--- src/rtl/axis_pfifo_ram.sv ---
// Simple dual-port buffer: synchronous write, asynchronous read.
// Kept separate so it can be remapped to LUTRAM or BRAM without touching control.
module axis_pfifo_ram #(
  parameter int WIDTH = 9,
  parameter int ABITS = 4
) (
  input  logic             clock,
  input  logic             we,
  input  logic [ABITS-1:0] waddr,
  input  logic [WIDTH-1:0] wdata,
  input  logic [ABITS-1:0] raddr,
  output logic [WIDTH-1:0] rdata
);

  localparam int DEPTH = 1 << ABITS;

  logic [WIDTH-1:0] mem [DEPTH];

  always_ff @(posedge clock) begin
    if (we) mem[waddr] <= wdata;
  end

  assign rdata = mem[raddr];

endmodule

--- src/rtl/axis_pfifo.sv ---
// Store-and-forward AXI4-Stream packet FIFO with cut-through release for
// frames that do not fit in the buffer.
module axis_pfifo #(
  parameter int WIDTH = 8,
  parameter int ABITS = 4
) (
  input  logic             clock,
  input  logic             reset,
  input  logic             s_tvalid_i,
  output logic             s_tready_o,
  input  logic             s_tlast_i,
  input  logic [WIDTH-1:0] s_tdata_i,
  output logic             m_tvalid_o,
  input  logic             m_tready_i,
  output logic             m_tlast_o,
  output logic [WIDTH-1:0] m_tdata_o,
  output logic [ABITS:0]   level_o,
  output logic [ABITS:0]   frames_o
);

  // Handshake: a beat moves on either side at a rising edge where valid and
  // ready are both high; valid never waits on ready, and the output register
  // holds data and last stable while valid is high and ready is low.

  localparam logic [ABITS:0] ONE = 1;

  logic [ABITS:0] wr_ptr;
  logic [ABITS:0] rd_ptr;
  logic [ABITS:0] frames_q;
  logic           ready_q;
  logic           release_q;
  logic           empty;
  logic           full;
  logic           wr_en;
  logic           ld;
  logic           frame_in;
  logic           frame_out;
  logic [WIDTH:0] rd_word;

  assign empty = (wr_ptr == rd_ptr);
  assign full  = (wr_ptr[ABITS] != rd_ptr[ABITS]) &&
                 (wr_ptr[ABITS-1:0] == rd_ptr[ABITS-1:0]);

  // ready_q keeps the input closed during reset and opens it one edge later.
  assign s_tready_o = ready_q && !full;
  assign wr_en      = s_tvalid_i && s_tready_o;
  assign ld         = !empty && ((frames_q != '0) || release_q) &&
                      (!m_tvalid_o || m_tready_i);
  assign frame_in   = wr_en && s_tlast_i;
  assign frame_out  = ld && rd_word[WIDTH];

  assign level_o  = wr_ptr - rd_ptr;
  assign frames_o = frames_q;

  axis_pfifo_ram #(
    .WIDTH(WIDTH + 1),
    .ABITS(ABITS)
  ) u_ram (
    .clock(clock),
    .we   (wr_en),
    .waddr(wr_ptr[ABITS-1:0]),
    .wdata({s_tlast_i, s_tdata_i}),
    .raddr(rd_ptr[ABITS-1:0]),
    .rdata(rd_word)
  );

  always_ff @(posedge clock or posedge reset) begin
    if (reset) begin
      wr_ptr     <= '0;
      rd_ptr     <= '0;
      frames_q   <= '0;
      ready_q    <= 1'b0;
      release_q  <= 1'b0;
      m_tvalid_o <= 1'b0;
      m_tlast_o  <= 1'b0;
      m_tdata_o  <= '0;
    end else begin
      ready_q <= 1'b1;
      if (wr_en) wr_ptr <= wr_ptr + ONE;

      if (ld) begin
        rd_ptr     <= rd_ptr + ONE;
        m_tvalid_o <= 1'b1;
        m_tlast_o  <= rd_word[WIDTH];
        m_tdata_o  <= rd_word[WIDTH-1:0];
      end else if (m_tready_i) begin
        m_tvalid_o <= 1'b0;
      end

      case ({frame_in, frame_out})
        2'b10:   frames_q <= frames_q + ONE;
        2'b01:   frames_q <= frames_q - ONE;
        default: frames_q <= frames_q;
      endcase

      // A full buffer with no complete frame can only drain by cut-through.
      if (frame_out)                      release_q <= 1'b0;
      else if (full && frames_q == '0)    release_q <= 1'b1;
    end
  end

endmodule

--- config.mk ---
export PLATFORM = asap7
export DESIGN_NAME = axis_pfifo
export DESIGN_NICKNAME = d
export VERILOG_FILES = /design/src/rtl/axis_pfifo_ram.sv /design/src/rtl/axis_pfifo.sv
export SDC_FILE = /design/constraint.sdc
export NUM_CORES = 1
export LEC_CHECK = 0
export BUFFER_PORTS_ARGS = -buffer_cell BUFx3_ASAP7_75t_R
export CELL_PAD_IN_SITES_DETAIL_PLACEMENT = 0
export CELL_PAD_IN_SITES_GLOBAL_PLACEMENT = 1
export CORE_MARGIN = 1
export CORE_UTILIZATION = 45
export CORNER = BC
export CTS_BUF_LIST = BUFx4_ASAP7_75t_R
export DETAILED_ROUTE_END_ITERATION = 6
export PLACE_DENSITY_LB_ADDON = 0.1
export RECOVER_POWER = 50
export REMOVE_ABC_BUFFERS = 1
export SYNTH_ARGS = -nofsm -noshare
export SYNTH_HDL_FRONTEND = slang
export SYNTH_SLANG_ARGS = --single-unit
--- constraint.sdc ---
# times in ps, capacitances in fF
create_clock -name clock -period 358 [get_ports clock]
set_input_delay 35.8 -clock clock [delete_from_list [all_inputs] [get_ports clock]]
set_output_delay 35.8 -clock clock [all_outputs]
set_load 10 [all_outputs]
==> metrics.md, run 1 <==
| Metric | Value |
|---|---|
| Avg WL per Cell | 2.20 µm |
| First-pass GRT wire length | 3.81 mm |
| Most frequent cells after synthesis | 216 x NAND2x1, 146 x OA21x2, 144 x DFFHQNx1 |
| Fillcell total | 1537 |
| Worst Path Arrival | 387 ps |
| Fraction of layout cells with a size suffix above 1 | 37.4% |
| FFs w/ async S/R, synth | 15.8% |
| Share of Yosys cell area claimed by the top area cell type | 33.4% |
| Dpl cell area | 128 µm² |
| Global-route usage over all layers | 8.80% |
| CP Max Fanout | 4 |
| Clk pin slew, worst setup/hold paths | 23 ps |
| MaxCap Viol Count | 0 |
| Peak supply drop | 0.0235 V |
| Latest clock arrival within the worst-skew pair | 59 ps |
| Final WS setup | 15.2 ps |
| Core ar. | approximately 270 µm² |
| Hold Crit Class | input pin to flip-flop |
| Synth warn | 1 |
| Register Area | 52.2 µm² |
| Clk sink count | 171 |
| Vias in the first global route | 7101 |
| Remaining DRCs | 0 |
| Initial Utilization | approximately 46% |
| Total CTS buffers | 17 |
| Nets | 1013 |
| Total routed wirelength | 2.48 mm |
| PD cells | 34700 mW/mm² |
| Seq/Total Area, Yosys | 41.5% |
| Primary FF master, synth | DFFHQNx1 |
| Synthesized instance count | 949 |
| Port Buffers | 33 |
| Die Ht | 18.7 µm |
| CP Data Required Time | 402 ps |
| Main area contributors after synthesis | DFFHQNx1 33%, NAND2x1 15%, OA21x2 12% |
| Unrepaired setup endpoints after global routing | no |
| Crit start category | flip-flop |
| Status | completed |
| Core Util, Final | 48.2% |
| DP HPWL | 1.57 mm |
| Worst Clk Skew | 5.13 ps |
| Fmax | a little under 3 GHz |
| Slew @ Worst Pin | 191 ps |
| Number of H-tree levels | 4 |
| Most common cell in the synthesized netlist | NAND2x1 |
| R2R cell count | 13 |
| CP Class | flip-flop to flip-flop |
| Hold path cells | 2 |
| GRT overflow | 0 |
| Die area | about 350 µm² |
| Clock root cell | BUFx4 |
| Post-synth top area cell | DFFHQNx1 |
| Synthesized area per cell | between 0.1 and 0.15 µm² |
| Pre-CTS setup slack | about 6 ps |
| Top Ports | 34 |
| Slew Limit Fails | 0 |
| Row cnt | 61 |
| Synth-to-layout area growth | 5.26% |
| Final period util | 95.7% |
| Routability-driven placement congestion ratio | 0.552 |
| First-pass DRT Iterations | 4 |
| Final Hold Viols | 0 |
| CP endpoint kind | flip-flop |
| Largest net degree at the start of global routing | 39 |
| Post-layout min period | 343 ps |
| Setup violations, final | 0 |
| Final Cell Area | 132 µm² |
| Register bit total from synthesis | 171 |
| Total number of vias | 8067 |
| Max-slew headroom | between 40 and 50% |
| CTS tree | built |
| LEAKAGE | about 0.079 µW |
| Routed Antenna Nets | 0 |
| Clock Path Buffers | 2 |
| Vias per cell | 7.13 |
| Mapped Area | 126 µm² |
| Netlist cell types | 35 |
| Die X | 18.7 µm |
| Diodes inserted | 0 |
| Initial drt markers | approximately 140 |
| Multi-input logic area | 60.1 µm² |
==> report_power, final <==
part           switching (µW)  internal (µW)
Clock                     299            151
Sequential                294           1410
Combinational            1170           1270
==> state kept, by name, summed over array words and instances, names as in the netlist, 5 cells and up <==
signal     cells
frames_o       5
m_tdata_o      8
rd_ptr         5
u_ram.mem    144
wr_ptr         5
==> timing repair <==
item,CTS,global route
setup buffers,0,4
pin swaps,0,0
endpoints found under the setup margin,1,2
hold buffers,4,5
resized for setup,1,2
hold endpoints to repair,11,15
==> per-stage QoR <==
| step | hold slack, ps | cells | total power (µW) | setup TNS, ps |
|---|---|---|---|---|
| after floorplan | 41.4 | 896 | 3880 | -33144 |
| after global placement | 44.9 | 1086 | 4190 | 0 |
| after detailed placement | 44.7 | 1086 | 4200 | 0 |
| after CTS | 0.557 | 1122 | 4630 | 0 |
| after global routing | 0.431 | 1131 | 4760 | 0 |
| final | 3.06 | 1131 | 4600 | 0 |
==> routing by layer <==
| metal | routed length [µm] | vias to the layer above | GRT usage [%] |
|---|---|---|---|
| M2 | 1110 | 4574 | 22.0 |
| M5 | 25 | 0 | 1.48 |
| M3 | 1200 | 296 | 17.6 |
| M6 | 0 | 0 | 0 |
| M7 | 0 | - | 0 |
| M1 | - | 3173 | - |
| M4 | 151 | 24 | 1.91 |
==> cells by family after synthesis <==
group	after synthesis	synth area share, %
and+or+nand+nor	326	23.5
AOI/OAI and AO/OA	240	20.7
buffers and inverters	183	10.5
DFF	171	41.5
xor gates and xnor gates	22	2.84
adders and majority gates	6	0.857
other	1	0.0348
==> final timing paths <==
check / start / endpoint / slack, ps
max: rd_ptr[2] / frames_o[3] / 15
min: s_tdata_i[6] / u_ram.mem[10][6] / 3
max reg2reg: rd_ptr[2] / frames_o[3] / 15
min reg2reg: u_ram.mem[1][4] / u_ram.mem[1][4] / 45
max in group asynchronous: reset / m_tdata_o[6] / 301
min in group asynchronous: reset / wr_ptr[4] / 25
==> critical path, cell delays in order (launching register included) <==
cell and delay, ps:
DFFASRHQNx1 52, BUFx6f 20, BUFx3 13, XOR2x2 17, OR5x1 41, AND2x2 21
AND3x1 13, AND2x2 20, FAx1 26, INVx1 14, FAx1 26, AO31x2 25
OA33x2 19, XNOR2x2 21
==> cell usage in the layout (no fill, tap or decap), types with 10 or more instances in the layout <==
master / netlist / layout
XNOR2x2: 13 / 13
OA211x2: 74 / 74
OA21x2: 146 / 146
INVx1: 102 / 100
DFFHQNx1: 144 / 144
OR4x1: 12 / 12
TIEHIx1: 1 / 28
OR3x1: 45 / 45
BUFx4: 0 / 18
NAND2x1: 216 / 216
AND3x1: 20 / 20
BUFx2: 45 / 40
DFFASRHQNx1: 27 / 27
NOR2x1: 10 / 10
BUFx3: 11 / 34
==> area by class of cell <==
type,count,area share [%]
multi-input cells,594,45.4
flip-flops and latches,171,39.4
repair buffers,81,5.22
inverters,103,3.45
well taps,122,2.69
clock inverters,14,1.51
clock buffers,18,1.39
tie cells,28,0.925
Power figures use the tool's default switching activity.
==> inputs of run 2 (changes only) <==
GPL_ROUTABILITY_DRIVEN = 0   (was not set)
clock period = 395 ps   (was 358 ps; I/O delays follow)
==> metrics.md, run 2 (same netlist as run 1, synthesis figures left out) <==
| Metric | Value |
|---|---|
| Levels on crit path | 12 |
| R2R Setup Slk | 35 ps |
| Largest net degree at the start of global routing | 74 |
| Top Ports | 34 |
| Slew @ Worst Pin | 255 ps |
| Dpl cell area | 128 µm² |
| CP Max Fanout | 25 |
| Crit path to | frames_o[3] |
| CP delay by family, top | compound AO/OA/AOI/OAI gates |
| Top Registers | u_ram.mem: 144 flops, m_tdata_o: 8 flops |
| Clock Path Buffers | 2 |
| Clock root cell | BUFx4 |
| Final period util | 91.1% |
| Latest clock arrival within the worst-skew pair | 58 ps |
| Remaining DRCs | 0 |
| Vias in the first global route | between 7000 and 8000 |
| Post-CTS Setup Bufs | 0 |
| Slowest CP cell | DFFASRHQNx1 |
| Largest register FFs | 144 |
| Row cnt | 61 |
| Status | completed |
| Final Cell Area | about 130 µm² |
| CP endpoint kind | flip-flop |
| Pwr Total | just over 4000 µW |
| Core Util, Final | 47.5% |
| MaxCap Viol Count | 0 |
| # resized after CTS | 0 |
| Reg2reg end | frames_o[3] |
| LEAKAGE | 0.0779 µW |
| Total routed wirelength | 2.46 mm |
| First-pass GRT wire length | 3.77 mm |
| Final Hold Viols | 0 |
| CP max stage delay | approximately 54 ps |
| Setup violations, final | 0 |
| PD cells | 31600 mW/mm² |
| Number of H-tree levels | 4 |
| Crit path from | rd_ptr[0] |
| Max-slew headroom | 20.4% |
| Die area | 350 µm² |
| DP HPWL | 1.57 mm |
| CP Class | flip-flop to flip-flop |
| Clk sink count | 171 |
| HP Start | s_tdata_i[1] |
| RR Startpoint | rd_ptr[0] |
| Crit path buffers/inverters | 2 |
| Crit start category | flip-flop |
| Slew Limit Fails | 0 |
| Post-layout min period | 360 ps |
| CP Data Required Time | 439 ps |
| Routed Antenna Nets | 0 |
| Total CTS buffers | 17 |
| Diodes inserted | 0 |
| Nets | 999 |
| CTS tree | built |
| GRT overflow | 0 |
| Port Buffers | 33 |
| Core ar. | 275 µm² |
| Hold Crit Class | input pin to flip-flop |
| Register bank with the most flops | u_ram.mem |
| Avg WL per Cell | approximately 2.2 µm |
| Most common cell after layout, fill and taps aside | NAND2x1 |
| Non-Filler Instances | approximately 1100 |
| CP Cell Sequence | BUFx2 -> NAND2x1 -> OA211x2 -> OA33x2 -> AND3x1 -> AND2x2 -> FAx1 -> INVx1 -> FAx1 -> AO31x2 -> OA33x2 -> XNOR2x2 |
| Initial drt markers | roughly 190 |
| R2R cell count | 12 |
| Worst Clk Skew | 4.74 ps |
| Clk pin slew, worst setup/hold paths | 23 ps |
| Total number of vias | 8000 |
| Fmax | 2.78 GHz |
| Unrepaired setup endpoints after global routing | no |
| Die X | 18.7 µm |
| Die Ht | 18.7 µm |
| Worst Path Arrival | 403 ps |
| Fraction of layout cells with a size suffix above 1 | a little over a third |
| First-pass DRT Iterations | 4 |
| Most frequent cells in the layout | 216 x NAND2x1, 146 x OA21x2, 144 x DFFHQNx1 |
| Synth-to-layout area growth | 3.79% |
| Initial Utilization | 45.8% |
| Global-route usage over all layers | 8.74% |
| Vias per cell | about 7.2 |
| Post-Place Cells | 1084 |
| Final TNS setup | 0 ps |
| Peak supply drop | 0.0183 V |
-- run 2: cell type report --
cell class | count | area, µm²
repair buffers | 67 | 5.47
well taps | 122 | 3.56
multi-input cells | 594 | 60.1
fillers | 1470 | 144
tie cells | 28 | 1.22
clock inverters | 14 | 1.63
flip-flops and latches | 171 | 52.2
inverters | 103 | 4.52
clock buffers | 18 | 1.84
-- run 2: worst register-to-register path, stage delays in order, from the launching register on --
cell and delay (ps):
DFFASRHQNx1 54, BUFx2 43, NAND2x1 15, OA211x2 29, OA33x2 36, AND3x1 17
AND2x2 20, FAx1 27, INVx1 15, FAx1 26, AO31x2 25, OA33x2 19
XNOR2x2 21
-- run 2: layer usage --
metal  GRT usage [%]  up-vias  wire length (µm)
M4              1.96       24               130
M5              1.47        0                27
M7                 0        -                 0
M2              20.6     4580              1060
M1                 -     3143                 -
M3              18.4      253              1240
M6                 0        0                 0
-- run 2: through the flow --
stage / setup WS (ps) / hold slack [ps]
floorplan: -273 / 43.7
global placement: 52.3 / 44.8
detailed placement: 49.4 / 44.8
CTS: 45.5 / 3.44
global route: 24.3 / 0.714
finish: 35.2 / 5.28
-- run 2: repair_timing --
item | in CTS | in global routing
endpoints found under the setup margin | 0 | 0
hold buffers | 1 | 0
hold endpoints to repair | 1 | 0
-- run 2: report_power, final --
group | switching, µW | total (µW) | internal [µW]
sequential | 278 | 1560 | 1280
clock | 255 | 387 | 132
combinational | 1040 | 2190 | 1140
-- run 2: worst min path at each step --
stage                  endpoint  slack, ps  cells after the start
2_1_floorplan  u_ram.mem[11][8]         44                      2
3_3_place_gp   u_ram.mem[15][6]         45                      2
3_5_place_dp    u_ram.mem[1][4]         45                      2
4_1_cts         u_ram.mem[3][1]          3                      2
5_1_grt         u_ram.mem[3][1]        0.7                      2
6_report        u_ram.mem[3][1]          5                      2
==> inputs of run 3 (changes only) <==
CORE_MARGIN = 1.5   (was 1)
==> metrics.md, run 3 (same netlist as run 1, synthesis figures left out) <==
| Metric | Value |
|---|---|
| Status | completed |
| Hold Crit Class | input pin to flip-flop |
| Synth-to-layout area growth | 3.75% |
| M4 Routed Length | 148 µm |
| Initial Utilization | between 40% and 50% |
| Vias in the first global route | 7087 |
| Post-layout min period | around 360 ps |
| M3 Routed Length | 1.18 mm |
| Final TNS setup | 0 ps |
| Most frequent cells in the layout | 216 x NAND2x1, 146 x OA21x2, 144 x DFFHQNx1 |
| Latest clock arrival within the worst-skew pair | roughly 60 ps |
| Total CTS buffers | 17 |
| First-pass GRT wire length | 3.86 mm |
| Final Hold Viols | 0 |
| DP HPWL | 1.58 mm |
| Top Ports | 34 |
| GRT overflow | 0 |
| Total routed wirelength | approximately 2.5 mm |
| Die Ht | slightly below 20 µm |
| Crit start category | flip-flop |
| Global-route usage over all layers | 7.90% |
| Worst Clk Skew | about 6.1 ps |
| Register bank with the most flops | u_ram.mem |
| Die X | 19.7 µm |
| Row cnt | 61 |
| Max-slew headroom | 40.8% |
| R2R Setup Slk | about 41 ps |
| Pwr Total | 4140 µW |
| Total number of vias | around 7900 |
| Largest register FFs | 144 |
| Initial drt markers | roughly 160 |
| Slew @ Worst Pin | 189 ps |
| CP endpoint kind | output port |
| Number of H-tree levels | 4 |
| Clock Path Buffers | 2 |
| Port Buffers | 33 |
| Setup violations, final | 0 |
| Worst Path Arrival | ~320 ps |
| Top Registers | u_ram.mem: 144 flops, m_tdata_o: 8 flops |
| Largest net degree at the start of global routing | 47 |
| Wl on M2 | 1.14 mm |
| PD cells | ~32000 mW/mm² |
| Clk sink count | 171 |
| CP Class | flip-flop to output port |
| Most common cell after layout, fill and taps aside | NAND2x1 |
| Diodes inserted | 0 |
| Clk pin slew, worst setup/hold paths | 25 ps |
| Die area | between 300 and 400 µm² |
| Fmax | approximately 2.8 GHz |
| First-pass DRT Iterations | 3 |
| LEAKAGE | 0.0773 µW |
| Fraction of layout cells with a size suffix above 1 | 36.0% |
| CP Max Fanout | 24 |
| Nets | a little under 1000 |
| Unrepaired setup endpoints after global routing | no |
| Avg WL per Cell | 2.24 µm |
| Peak supply drop | around 0.018 V |
| MaxCap Viol Count | 0 |
| Core ar. | roughly 270 µm² |
| Clock root cell | BUFx4 |
| CTS tree | built |
| CP Data Required Time | 356 ps |
| Vias per cell | 7.12 |
| Slew Limit Fails | 0 |
| Remaining DRCs | 0 |
| Routed Antenna Nets | 0 |
| Final period util | approximately 91% |
-- run 3: changes by cell type in the layout (fill, tap and decap cells not counted) --
cell,delta
INVx2,-2
INVx3,+1
INVx6,+1
INVx5,-3
CKINVDCx8,+1
INVx4,+1
INVx8,+1
BUFx2,-5
-- run 3: metal layers --
metal	global-route usage, %	share of wire (%)
M2	19.9	46
M3	15.6	47
M4	1.68	5.9
M5	1.32	1.0
M6	0	0
M7	0	0
-- run 3: worst paths after layout --
path	to	startpoint	cells past startpoint
worst max-delay path	level_o[4]	rd_ptr[1]	8
worst min-delay path	u_ram.mem[2][1]	s_tdata_i[1]	2
worst max register to register	frames_o[3]	rd_ptr[2]	11
worst min register to register	u_ram.mem[1][8]	u_ram.mem[1][8]	2
max in group asynchronous	m_tdata_o[4]	reset	2
min in group asynchronous	m_tdata_o[2]	reset	2
-- run 3: report_power, final --
part           internal (µW)  total, µW  leakage (µW)  switching [µW]
combinational           1140       2180        0.0511            1040
sequential              1280       1560        0.0238             282
clock                    136        402       0.00245             266
total                   2550       4140        0.0773            1590
-- run 3: layout make-up --
cell class,instances,area (µm²)
fill,1483,144
multi-input combinational,594,60.1
sequential,171,52.2
timing repair buffer,62,5.10
inverter,103,4.52
tap,122,3.56
clock inverter,14,1.95
clock buffer,18,1.84
tie,28,1.22
-- run 3: worst max-delay path, stage by stage, from the launching register on --
cell and delay [ps]:
DFFASRHQNx1 56, BUFx3 32, INVx1 16, BUFx3 32, FAx1 29, MAJx2 27
MAJx2 20, XNOR2x2 20, BUFx3 20
-- run 3: timing repair --
| item | in CTS | in global routing |
|---|---|---|
| hold endpoints to repair | 1 | 0 |
| hold buffers | 1 | 0 |
| gates resized for setup | 0 | 0 |
| setup buffers | 0 | 0 |
-- run 3: metrics by stage --
| stage | utilization, % | hold slack (ps) | setup slack [ps] | cells | instance area (µm²) |
|---|---|---|---|---|---|
| 2_1_floorplan | - | 43.7 | -273 | 896 | 118 |
| 3_3_place_gp | 46.3 | 44.8 | 49.1 | 1079 | 127 |
| 3_5_place_dp | 46.3 | 44.8 | 45.4 | 1079 | 127 |
| 4_1_cts | 47.7 | 3.28 | 33.0 | 1112 | 131 |
| 5_1_grt | 47.5 | 1.88 | 21.3 | 1112 | 131 |
| 6_report | 47.5 | 5.09 | 36.9 | 1112 | 131 |
